**config.mk**
```make
export PLATFORM = asap7
export DESIGN_NAME = mfe_rd_arbiter
export DESIGN_NICKNAME = d
export VERILOG_FILES = /design/src/rtl/mfe_rd_arbiter.sv
export SDC_FILE = /design/constraint.sdc
export NUM_CORES = 1
export LEC_CHECK = 0
export BUFFER_PORTS_ARGS = -buffer_cell BUFx3_ASAP7_75t_R
export CAP_MARGIN = 10
export CORE_UTILIZATION = 36
export CORNER = BC
export CTS_CLUSTER_DIAMETER = 25
export CTS_CLUSTER_SIZE = 30
export DETAILED_ROUTE_END_ITERATION = 10
export SYNTH_ARGS = -nofsm -noshare
export SYNTH_HDL_FRONTEND = slang
export SYNTH_SLANG_ARGS = --single-unit
```
**constraint.sdc**
```tcl
# times in ps, capacitances in fF
create_clock -name clk -period 173 [get_ports clk]
set_input_delay 8.65 -clock clk [delete_from_list [all_inputs] [get_ports clk]]
set_output_delay 8.65 -clock clk [all_outputs]
set_load 1 [all_outputs]
```
**src/rtl/mfe_rd_arbiter.sv**
```systemverilog
// -----------------------------------------------------------------------------
// mfe_rd_arbiter
// Round-robin, burst-granular arbiter that shares the single image-memory read
// port between N_REQ window fetchers. A requester owns the port for a whole
// burst (up to MAX_BURST beats), and the read data is routed back to the
// requester that issued each beat after a fixed two-cycle latency.
//
// Ports
//   clk       : clock, all logic on rising edge
//   reset     : synchronous, active-high
//   req       : per-requester read request (level)
//   req_addr  : flattened addresses, requester i at [i*AW +: AW]
//   req_last  : final beat of the requester's burst
//   gnt       : one-hot beat accept (combinational)
//   rvalid    : one-hot read-data valid (registered)
//   rdata     : returned pixel (registered)
//   iaddr     : image memory address (registered)
//   idata     : image memory data, valid the cycle after iaddr changes
//   busy      : high while a burst is owned
//   owner     : index of the current or last owner
// -----------------------------------------------------------------------------
module mfe_rd_arbiter #(
    parameter int N_REQ     = 2,
    parameter int AW        = 14,
    parameter int DW        = 8,
    parameter int MAX_BURST = 9,
    localparam int OW       = (N_REQ > 1) ? $clog2(N_REQ) : 1
) (
    input  logic                  clk,
    input  logic                  reset,
    input  logic [N_REQ-1:0]      req,
    input  logic [N_REQ*AW-1:0]   req_addr,
    input  logic [N_REQ-1:0]      req_last,
    output logic [N_REQ-1:0]      gnt,
    output logic [N_REQ-1:0]      rvalid,
    output logic [DW-1:0]         rdata,
    output logic [AW-1:0]         iaddr,
    input  logic [DW-1:0]         idata,
    output logic                  busy,
    output logic [OW-1:0]         owner
);

    localparam int CW = $clog2(MAX_BURST + 1);

    typedef enum logic [0:0] {
        ST_IDLE  = 1'b0,
        ST_BURST = 1'b1
    } state_t;

    state_t             state_r;
    state_t             state_s;
    logic [OW-1:0]      rr_ptr_r;
    logic [OW-1:0]      owner_r;
    logic [CW-1:0]      beat_cnt_r;
    logic [AW-1:0]      iaddr_r;
    logic [DW-1:0]      rdata_r;
    logic [N_REQ-1:0]   rvalid_r;
    logic               slot_v_r;
    logic [OW-1:0]      slot_id_r;

    logic               pick_found_s;
    logic [OW-1:0]      pick_idx_s;
    int                 cand_s;
    logic [N_REQ-1:0]   gnt_s;
    logic               accept_s;
    logic               owner_req_s;
    logic               owner_last_s;
    logic [AW-1:0]      owner_addr_s;
    logic [CW-1:0]      cnt_next_s;
    logic               release_s;
    logic [OW-1:0]      rr_next_s;

    // Round-robin pick: first requesting index at or after rr_ptr, wrapping.
    always_comb begin
        pick_found_s = 1'b0;
        pick_idx_s   = '0;
        cand_s       = 0;
        for (int i = 0; i < N_REQ; i++) begin
            cand_s = int'(rr_ptr_r) + i;
            if (cand_s >= N_REQ) begin
                cand_s = cand_s - N_REQ;
            end else begin
                cand_s = cand_s;
            end
            if (!pick_found_s && req[cand_s]) begin
                pick_found_s = 1'b1;
                pick_idx_s   = OW'(cand_s);
            end else begin
                pick_found_s = pick_found_s;
            end
        end
    end

    // Owner view of the request bus and the beat grant; no grant during reset.
    always_comb begin
        owner_req_s  = req[owner_r];
        owner_last_s = req_last[owner_r];
        owner_addr_s = req_addr[int'(owner_r)*AW +: AW];
        gnt_s        = '0;
        if (!reset && (state_r == ST_BURST)) begin
            gnt_s[owner_r] = owner_req_s;
        end else begin
            gnt_s = '0;
        end
        accept_s   = |gnt_s;
        cnt_next_s = beat_cnt_r + CW'(1);
    end

    // Burst release: last beat flagged, beat limit reached, or owner dropped req.
    always_comb begin
        release_s = 1'b0;
        if (state_r == ST_BURST) begin
            release_s = !owner_req_s ||
                        (accept_s && (owner_last_s || (cnt_next_s == CW'(MAX_BURST))));
        end else begin
            release_s = 1'b0;
        end
        if (owner_r == OW'(N_REQ - 1)) begin
            rr_next_s = '0;
        end else begin
            rr_next_s = owner_r + OW'(1);
        end
    end

    // Next-state logic; the arbitration cycle in IDLE never carries a beat.
    always_comb begin
        state_s = state_r;
        case (state_r)
            ST_IDLE: begin
                if (pick_found_s) begin
                    state_s = ST_BURST;
                end else begin
                    state_s = ST_IDLE;
                end
            end
            ST_BURST: begin
                if (release_s) begin
                    state_s = ST_IDLE;
                end else begin
                    state_s = ST_BURST;
                end
            end
            default: state_s = ST_IDLE;
        endcase
    end

    // Control registers: state, round-robin pointer, owner and beat count.
    always_ff @(posedge clk) begin
        if (reset) begin
            state_r    <= ST_IDLE;
            rr_ptr_r   <= '0;
            owner_r    <= '0;
            beat_cnt_r <= '0;
        end else begin
            state_r <= state_s;
            if ((state_r == ST_IDLE) && pick_found_s) begin
                owner_r    <= pick_idx_s;
                beat_cnt_r <= '0;
            end else if (accept_s) begin
                beat_cnt_r <= cnt_next_s;
            end
            if (release_s) begin
                rr_ptr_r <= rr_next_s;
            end
        end
    end

    // Datapath: address issue, one-slot return pipe tagged with the owner id,
    // then data capture. In-flight slots complete even after release.
    always_ff @(posedge clk) begin
        if (reset) begin
            iaddr_r   <= '0;
            slot_v_r  <= 1'b0;
            slot_id_r <= '0;
            rdata_r   <= '0;
            rvalid_r  <= '0;
        end else begin
            if (accept_s) begin
                iaddr_r <= owner_addr_s;
            end
            slot_v_r  <= accept_s;
            slot_id_r <= owner_r;
            rvalid_r  <= '0;
            if (slot_v_r) begin
                rvalid_r[slot_id_r] <= 1'b1;
                rdata_r             <= idata;
            end
        end
    end

    assign gnt    = gnt_s;
    assign rvalid = rvalid_r;
    assign rdata  = rdata_r;
    assign iaddr  = iaddr_r;
    assign busy   = (state_r == ST_BURST);
    assign owner  = owner_r;

endmodule

```
## Word-level counts from Yosys, hierarchy flattened

Index checks and enable logic that the tools add are counted.

- Register bits after elaboration: 33
- Output and inout port bits: 28

- Add/sub/neg operators: 5
- Multipliers: 1
- Magnitude comparators: 8
- Equal/unequal tests: 1
- Shift operators: 1
- Muxes and demuxes: 26
- Bitwise logic cells: 3
- Reductions and logical operators: 14

Operators with widths:

| operator | count |
|---|---|
| $lt 32x3->1 const B | 2 |
| $mux 32 | 2 |
| $shiftx 28x6->14 | 1 |
| $mux 1 | 20 |
| $logic_and 1x1->1 | 6 |
| $reduce_or 2->1 | 3 |
| $add 4x1->4 const B | 1 |
| $eq 4x4->1 const B | 1 |
| $lt 1x2->1 const B | 2 |
| $mul 1x3->4 const B | 1 |
| $logic_not 1->1 | 3 |
| $sub 1x2->3 const B | 1 |
| $sub 2x2->3 const B | 1 |
| $add 1x1->2 const B | 1 |
| $and 2x2->2 | 1 |
| $demux 1 s1 | 2 |
| $ge 1x1->1 const B | 2 |
| $ge 1x2->1 const B | 1 |
| $ge 2x2->1 const B | 1 |
| $logic_or 1x1->1 | 2 |
| $mux 2 | 1 |
| $not 1->1 | 2 |
| $pmux 1 s2 | 1 |
| $add 1x1->1 const B | 1 |

## Logic depth before layout (Yosys ltp)

Gate-level depths: netlist (run 1).

- Depth in word-level cells: 12
- Gate-level depth with buffers: 6
- Mapped depth without buffers: 4

## Worst setup path after synthesis (run 1)

OpenSTA, ideal clock, no wires.

- Kind: flip-flop to flip-flop
- Start point: reg owner_r (netlist: owner)
- End point: reg iaddr_r[10] (netlist: iaddr[10])
- Setup time: 15.2 ps
- Arrival: 145.1 ps
- Data required time: 157.8 ps
- Path slack: 12.7 ps
- Stages on the path, launching flop included: 7
- Buffers on the path: 2
- Clock period less this slack: 160.3 ps
- Path through: DFFHQNx1 BUFx6f AND2x4 AO21x2 NAND2x2 BUFx3 OA211x2

- Cells in the longest elaborated chain, start to end: 7
- Elaborated cells on any way between the ends: 12

Ends and longest elaborated chain:

| what | RTL line | RTL |
|---|---|---|
| start, declared | 53 | `logic [OW-1:0] owner_r;` |
| start signal, assigned | 157 | `owner_r <= pick_idx_s;` |
| parallel branches: the longest is 7 deep, another holds $mul 1x3->4 | -- |  |
| end signal, assigned | 179 | `iaddr_r <= owner_addr_s;` |
| end, declared | 55 | `logic [AW-1:0] iaddr_r;` |

Several ways; the timed one is not identified. The select of a mux whose other input is x is not followed.
A chain may end at the register's enable or synchronous reset.

## Worst setup path after layout (run 1)

- Start point: reg owner_r (netlist: owner)
- End point: out gnt[1]

- Cells in the longest elaborated chain, start to end: 6
- Elaborated cells on any way between the ends: 9

Ends and longest elaborated chain:

| what | RTL line | RTL |
|---|---|---|
| $lt 1x2->1 (not written as such) or $ge 1x1->1 (tied branches) | 101 | `gnt_s[owner_r] = owner_req_s;` |
| $logic_and 1x1->1 (not written as such) | 101 |  |
| $mux 1 (not written as such) | 101 |  |
| $demux 1 s1 | 101 |  |
| $and 2x2->2 (no source line) (*) | -- |  |
| $mux 2 (*) | 100 | `if (!reset && (state_r == ST_BURST)) begin` |
| end, declared | 34 | `output logic [N_REQ-1:0] gnt,` |

Mark *: on every way between the ends. The rest lies on a longest branch, timed or not. The select of a mux whose other input is x is not followed.

==> results of run 1 <==
[layout make-up]
type,instances,area (um^2)
Fill cell,377,29.71
Multi-Input combinational cell,112,10.94
Sequential cell,33,9.623
Timing Repair Buffer,95,8.296
Tap cell,58,1.691
Inverter,36,1.575
Clock buffer,6,0.5978
Clock inverter,2,0.1458
[sequential cells by signal, summed over array words and instances (netlist names)]
name        cells
slot_v_r        1
rdata           8
beat_cnt_r      4
rr_ptr_r        1
slot_id_r       1
busy            1
owner           1
rvalid          2
iaddr          14
[path summary, 6_finish.rpt]
path / start / end / cells past startpoint / slack, ps
max: owner$_SDFFE_PP0P_ / gnt[1] / 4 / 9
min: req_addr[14] / iaddr[0]$_SDFFE_PP0P_ / 3 / 0.3
max reg2reg: owner$_SDFFE_PP0P_ / rr_ptr_r$_SDFFE_PP0P_ / 6 / 13
min reg2reg: slot_id_r$_SDFF_PP0_ / rvalid[0]$_SDFF_PP0_ / 1 / 38
[layer usage]
metal	vias to the layer above	track usage	wire length, um
M6	0	0	0
M4	50	0.02571	39
M3	99	0.1128	228
M1	819	-	-
M5	0	0.03532	40
M2	965	0.1382	202
M7	-	0	0
[power by group]
group	leakage, nW	internal, mW	total [mW]	switching [mW]
logic	16.8	0.109	0.181	0.0719
registers	5.41	0.309	0.316	0.00702
clock network	0.544	0.0842	0.189	0.105
total	22.8	0.502	0.686	0.184
[kinds of logic after synthesis]
logic type,synth area share
AND/OR/NAND/NOR,0.1873
AO/OA/AOI/OAI,0.2809
buffers and inverters,0.1199
flip-flops,0.4120
[Yosys cell counts (all sizes together)]
cell type  instances  share of area
AND3               5          0.019
AO21              34           0.13
BUF               13          0.052
OA21               3          0.013
OR2                9          0.034
DFFHQN            33           0.41
NAND2              3          0.014
NOR2               3          0.014
OR3                4          0.015
OAI21              2          0.010
OA211             24           0.12
AND2              18          0.070
AOI21              2          0.010
AND4               2         0.0087
INV               36          0.067
AND5               1         0.0050
OR4                2         0.0087
[critical path, cell delays in order, from the launching register on]
cell      delay (ps)
DFFHQNx1          46
INVx1             15
BUFx6f            21
AND3x1            21
BUFx3             13
[per-stage QoR]
stage / total power [mW] / instances / hold slack, ps / setup WS [ps]
3_3_place_gp: 0.4989 / 316 / 22.41 / 12.28
4_1_cts: 0.6861 / 334 / 0.005159 / 3.988
5_1_grt: 0.7077 / 342 / 0.1029 / 2.582
2_1_floorplan: 0.4410 / 194 / 20.47 / 12.69
6_report: 0.6861 / 342 / 0.3069 / 8.785
3_5_place_dp: 0.4994 / 316 / 22.55 / 11.12
[repair_timing]
| item | CTS | global route |
|---|---|---|
| hold buffers | 10 | 7 |
| endpoints found under the setup margin | 0 | 1 |
| setup buffers | 0 | 1 |
| endpoints found under the hold margin | 11 | 7 |
| resized for setup | 0 | 0 |
==> results.toml, run 1 <==
[placement]
gp_congestion = 0.5211
io_buffers = 69
placed_area_um2 = 30.79
dpl.hpwl_um = 387

[power_and_ir_drop]
power.density_nw_per_um2 = 20880
ir_drop_mv = 3.975
power_leakage_nw = 22.77

[routing]
drcViolationCount = 0
drt_iter0_drc = 39
vias = 1933
ant_nets = 0
wl_um = 511
drt-pass1-iter-count = 3
via_per_inst = 5.652
wl_per_cell_um = 1.494

[floorplanning]
core_um2 = 62.58
die_w_um = 10.05
rows = 29
chipHeight_um = 10.05
initial_core_util = 0.3733
io_pins = 70
dieArea_um2 = 101.1

[final_layout]
layout_common_cells = "BUFx3 (74), INVx1 (36), AO21x1 (33), DFFHQNx1 (33), OA211x2 (24)"
final_area_um2 = 32.86
final_nets = 325
final_layout_size_suffix_gt1_frac = 0.5634
num_antenna_cells = 0
postLayoutCoreUtil = 0.5252
layout_commonest_cell = "BUFx3"
syn2layout_area_growth_pct = 40.70

[grt]
grt_overflow = 0
grt_pass1_wl_um = 799
grtUsageTotal = 0.06326
grt_max_degree = 20
first_global_vias = 1869

[clock_tree]
path_clk_slew_ps = 25
cts-root-buf = "BUFx2"
clockBufferDepth = 2
ctsHtreeMaxLevel = 2
clock_sinks = 33
clock_latency_ps = 38
cts_made_buffers = 5
cts_tree = "built"

[timing]
setup_tns_ps = 0
fin_crit_sh = 0.9492
finalSetupViolations = 0
tightest_slew_ps = 53.99
finalHoldViolCount = 0
period_minus_slack_ps = 164.2
fin_worst_skew_ps = 3.524
max_freq_ghz = 6.090
slew_headroom = 0.8313
drv_slew = 0
rsz0062_at_grt = "no"

[yosys]
yosysWarnings = 1
netlist_instances = 194
ys_seq_area_frac = 0.4120
syn_avg_cell_area_um2 = 0.1204
synth_area_um2 = 23.36
synth.ff_latch_count = 33
synth.net_count = 236
synth_cell_type_count = 23

[status]
status = "completed"

[critical_path]
worstSetupEndpointType = "output pin"
arrival_ps = 156
cp_max_fo = 19
path_class = "reg2out"
crit_required_ps = 164
crit_path_start_kind = "register"

[flow_run]
maxCapViolations = 0

[hold_path]
hold_path.class = "in2reg"
Note: power is estimated with default switching activity, not from simulation.
==> run 2, diff against run 1 <==
==> constraint.sdc (replaced) <==
# times in ps, capacitances in fF
create_clock -name clk -period 173 [get_ports clk]
set_input_delay 17.3 -clock clk [delete_from_list [all_inputs] [get_ports clk]]
set_output_delay 17.3 -clock clk [all_outputs]
set_load 1 [all_outputs]
==> run 2 against run 1 <==
Critical path depth did not move. First-iteration DRC count decreased by 31%. Via count down 0.78%. Combinational power shrank 3%. Non-clock buffer count decreased by 12. Core utilization fell by 1.3 points. Clock-buffer cell count did not move. Final area decreased by 2.5%. Setup slack worse by 2.5 ps. Hold slack gained 6.7 ps. Critical endpoint unchanged.
==> results.toml, run 2 (same netlist as run 1, synthesis figures left out) <==
[floorplanning]
chipHeight_um = 10.05
rows = 29
io_pins = 70
dieArea_um2 = 101.1
core_um2 = 62.58
initial_core_util = 0.3733
die_w_um = 10.05

[power_and_ir_drop]
ir_drop_mv = 3.959
power.density_nw_per_um2 = 21230
power_leakage_nw = 22.35

[clock_tree]
cts_made_buffers = 5
cts_tree = "built"
cts-resized-gates = 0
clockBufferDepth = 2
ctsHtreeMaxLevel = 2
path_clk_slew_ps = 25
cts-root-buf = "BUFx2"
clock_latency_ps = 38
clock_sinks = 33

[grt]
top_usage_layer = "M2"
first_global_vias = 1834
grt_use_m3 = 0.1103
use_m4 = 0.02612
grt_pass1_wl_um = 790
grt_overflow = 0
grt_max_degree = 20
gr-usage-m2 = 0.1371
grtUsageTotal = 0.06262

[final_layout]
layout_common_cells = "BUFx3 (77), INVx1 (36), AO21x1 (33), DFFHQNx1 (33), OA211x2 (24)"
fill_cells = 378
layout_commonest_cell = "BUFx3"
final_nets = 313
final_layout_size_suffix_gt1_frac = 0.5441
num_antenna_cells = 0
syn2layout_area_growth_pct = 37.14
largest_reg_flops = 14

[critical_path]
cp-startpoint = "owner$_SDFFE_PP0P_"
arrival_ps = 149
rr_worst_depth = 6
r2r_setup_slack_ps = 7
path_class = "reg2out"
crit_required_ps = 156
worstSetupEndpointType = "output pin"
r2r-end = "rr_ptr_r$_SDFFE_PP0P_"
reg2reg_from = "owner$_SDFFE_PP0P_"
cp_max_fo = 19
crit_path_start_kind = "register"

[timing]
tightest_slew_ps = 53.14
drv_slew = 0
rsz0062_at_grt = "no"
fin_crit_sh = 0.9639
finalSetupViolations = 0
max_freq_ghz = 5.997
setup_tns_ps = 0
finalHoldViolCount = 0
slew_headroom = 0.8339
period_minus_slack_ps = 166.8
fin_hold_ws_ps = 7.036
fin_worst_skew_ps = 3.607

[placement]
io_buffers = 69
gp_congestion = 0.5211
dpl.hpwl_um = 387

[hold_path]
hold_path.class = "in2reg"
min_path_cells = 3
min_to = "busy$_SDFF_PP0_"
hp-start = "req[0]"

[routing]
drt-pass1-iter-count = 3
drcViolationCount = 0
wl_um = 499
wl_per_cell_um = 1.512
vias = 1918
via_per_inst = 5.812
ant_nets = 0
drt_iter0_drc = 27

[flow_run]
maxCapViolations = 0

[status]
status = "completed"
## run 2: cell types whose count changed in the layout (fill, tap and decap cells not counted), sizes merged
cell,change
BUF,-12
## run 2: metal layers
layer | vias to the layer above | wire [um]
M1 | 795 | -
M2 | 958 | 200
M3 | 115 | 218
M4 | 50 | 40
M5 | 0 | 41
M6 | 0 | 0
M7 | - | 0
## run 2: worst max path at each step
stage / endpoint / cells past startpoint / slack [ps]
2_1_floorplan: iaddr[10]$_SDFFE_PP0P_ / 6 / 13
3_3_place_gp: rr_ptr_r$_SDFFE_PP0P_ / 5 / 12
3_5_place_dp: iaddr[1]$_SDFFE_PP0P_ / 5 / 11
4_1_cts: gnt[0] / 3 / 2
5_1_grt: gnt[1] / 4 / 0.9
6_report: gnt[1] / 4 / 6
## run 2: critical path, stage by stage, from the launching register on
cell and delay (ps):
DFFHQNx1 41, INVx1 13, BUFx6f 20, AND3x1 21, BUFx3 13
## run 2: cell type report
class | count | area (um^2) | share of cell area
Inverter | 36 | 1.575 | 0.04916
Sequential cell | 33 | 9.623 | 0.3004
Multi-Input combinational cell | 112 | 10.94 | 0.3414
Timing Repair Buffer | 83 | 7.465 | 0.2330
Tap cell | 58 | 1.691 | 0.05280
Clock buffer | 6 | 0.5978 | 0.01866
Clock inverter | 2 | 0.1458 | 0.004552
## run 2: power by group
part | total (mW) | internal, mW | switching (mW)
Clock | 0.189 | 0.0842 | 0.104
Sequential | 0.316 | 0.309 | 0.00672
Combinational | 0.175 | 0.105 | 0.0706
Total | 0.680 | 0.498 | 0.182
## run 2: metrics by stage
stage / setup slack [ps] / total power [mW] / utilization / std cells / cell area (um^2)
floorplan: 12.69 / 0.4410 / - / 194 / 23.36
global placement: 12.28 / 0.4989 / 0.4921 / 316 / 30.79
detailed placement: 11.12 / 0.4994 / 0.4921 / 316 / 30.79
CTS: 1.979 / 0.6827 / 0.5077 / 327 / 31.77
global route: 0.9063 / 0.7016 / 0.5119 / 330 / 32.03
finish: 6.243 / 0.6800 / 0.5119 / 330 / 32.03
## run 2: what timing repair did
item                                    in CTS  in global routing
cloned                                       0                  0
endpoints found under the setup margin       1                  2
pin swaps                                    0                  1
setup buffers                                1                  3
hold buffers                                 2                  0
endpoints found under the hold margin        2                  0
==> run 3, diff against run 2 <==
MAX_ROUTING_LAYER = M5   (was default)
SKIP_CTS_REPAIR_TIMING = 1   (was default)
==> run 3 against run 2 <==
Flip-flop and latch count is the same. Hold slack got worse by 5.8 ps. Core utilization increased by 0.37 points. Total power is 3.2% lower. Non-clock buffer count increased by 3. Clock power shrank 14%. Maximum frequency increased by 1.0%. Die area stayed put. Register-to-register slack improved by 6 ps.
==> results.toml, run 3 (same netlist as run 1, synthesis figures left out) <==
[critical_path]
critPathBufInv = 3
worst_path_dominant_cell_family = "flip-flops"
critPathSlowestCell = "DFFHQNx2"
r2r_setup_slack_ps = 13
crit_chain = "INVx1 -> BUFx6f -> AND3x1 -> BUFx3"
reg2reg_from = "owner$_SDFFE_PP0P_"
cp_max_fo = 4
arrival_ps = 148
r2r-end = "rr_ptr_r$_SDFFE_PP0P_"
crit_path_start_kind = "register"
path_class = "reg2out"
worstSetupEndpointType = "output pin"
rr_worst_depth = 5
crit_required_ps = 156
crit_cells = 4
cpPeakStageDelay_ps = 50

[final_layout]
final_nets = 316
syn2layout_area_growth_pct = 38.14
multiInputGateArea_um2 = 10.94
postLayoutCoreUtil = 0.5156
final_layout_size_suffix_gt1_frac = 0.5527
layout_common_cells = "BUFx3 (80), INVx1 (36), AO21x1 (33), DFFHQNx1 (32), OA211x2 (24)"
register_area_um2 = 9.637
final_cells = 333
largest_reg_flops = 14
final_area_um2 = 32.27
fill_cells = 367
layout_commonest_cell = "BUFx3"
num_antenna_cells = 0

[grt]
grtUsageTotal = 0.08040
grt_pass1_wl_um = 786
grt_max_degree = 20
first_global_vias = 1813
grt_overflow = 0

[hold_path]
hold_path.class = "in2reg"
min_to = "slot_id_r$_SDFF_PP0_"
min_path_cells = 3
hp-start = "reset"

[power_and_ir_drop]
power.density_nw_per_um2 = 20410
power_leakage_nw = 22.60
ir_drop_mv = 5.083

[timing]
period_minus_slack_ps = 165.1
rsz0062_at_grt = "no"
fin_crit_sh = 0.9541
drv_slew = 0
finalHoldViolCount = 0
fin_worst_skew_ps = 2.878
finalSetupViolations = 0
slew_headroom = 0.8364
fin_hold_ws_ps = 1.188
max_freq_ghz = 6.058
setup_slack_ps = 7.939
tightest_slew_ps = 52.34

[floorplanning]
io_pins = 70
die_w_um = 10.05
rows = 29
initial_core_util = 0.3733
chipHeight_um = 10.05
dieArea_um2 = 101.1
core_um2 = 62.58

[clock_tree]
clock_latency_ps = 37
ctsHtreeMaxLevel = 2
cts_tree = "built"
cts_made_buffers = 5
clockBufferDepth = 2
path_clk_slew_ps = 23
clock_sinks = 33
cts-root-buf = "BUFx2"

[routing]
drcViolationCount = 0
vias = 1893
drt-m2-wl_um = 200
wl_per_cell_um = 1.508
drt-pass1-iter-count = 4
via_per_inst = 5.685
ant_nets = 0
drt_iter0_drc = 26
wl_m4_um = 34
wl_um = 502
m3_length_um = 216

[placement]
gp_congestion = 0.5235
io_buffers = 69
dp_worst_setup_slack_ps = 4.348
dpl.hpwl_um = 392.7
placed_area_um2 = 30.73
dp.cells = 316

[status]
status = "completed"

[flow_run]
maxCapViolations = 0
## run 3: cell count changes in the layout (fill, tap and decap cells not counted)
cell      delta
DFFHQNx2     +1
BUFx4f       +1
INVx3        -1
BUFx3        +3
BUFx12       -1
BUFx6f       +1
DFFHQNx1     -1
## run 3: layout make-up
| class | count | share of cell area |
|---|---|---|
| sequential | 33 | 0.2987 |
| tap | 58 | 0.05242 |
| clock inverter | 1 | 0.002259 |
| clock buffer | 7 | 0.01717 |
| inverter | 36 | 0.04880 |
| multi-input combinational | 112 | 0.3389 |
| timing repair buffer | 86 | 0.2418 |
## run 3: power breakdown
group	internal [mW]	switching, mW	total, mW
logic	0.109	0.0707	0.179
registers	0.310	0.00726	0.317
clock network	0.0632	0.0991	0.162
total	0.481	0.177	0.658
## run 3: tightest hold or removal path, delay by kind of cell
family | cells | cell delay [ps]
buf+inv | 2 | 26
simple gates | 1 | 8
## run 3: layer usage
layer / share of wire / global-route usage / vias up
M1: - / - / 801
M2: 0.40 / 0.1298 / 933
M3: 0.43 / 0.1125 / 110
M4: 0.068 / 0.02041 / 49
M5: 0.10 / 0.04213 / 0
M6: 0 / - / 0
M7: 0 / - / -
## run 3: stage by stage
step                      TNS, ps  power (mW)
after floorplan                 0      0.4410
after global placement          0      0.4979
after detailed placement        0      0.4986
after CTS                  -16.24      0.6516
after global routing            0      0.6786
final                           0      0.6584
## run 3: worst max-delay path by stage
stage / start / end / slack [ps]
global route: owner$_SDFFE_PP0P_ / gnt[1] / 2
finish: owner$_SDFFE_PP0P_ / gnt[1] / 8
floorplan: owner$_SDFFE_PP0P_ / iaddr[10]$_SDFFE_PP0P_ / 13
CTS: owner$_SDFFE_PP0P_ / gnt[1] / -16
detailed placement: owner$_SDFFE_PP0P_ / iaddr[11]$_SDFFE_PP0P_ / 4
global placement: owner$_SDFFE_PP0P_ / rr_ptr_r$_SDFFE_PP0P_ / 6
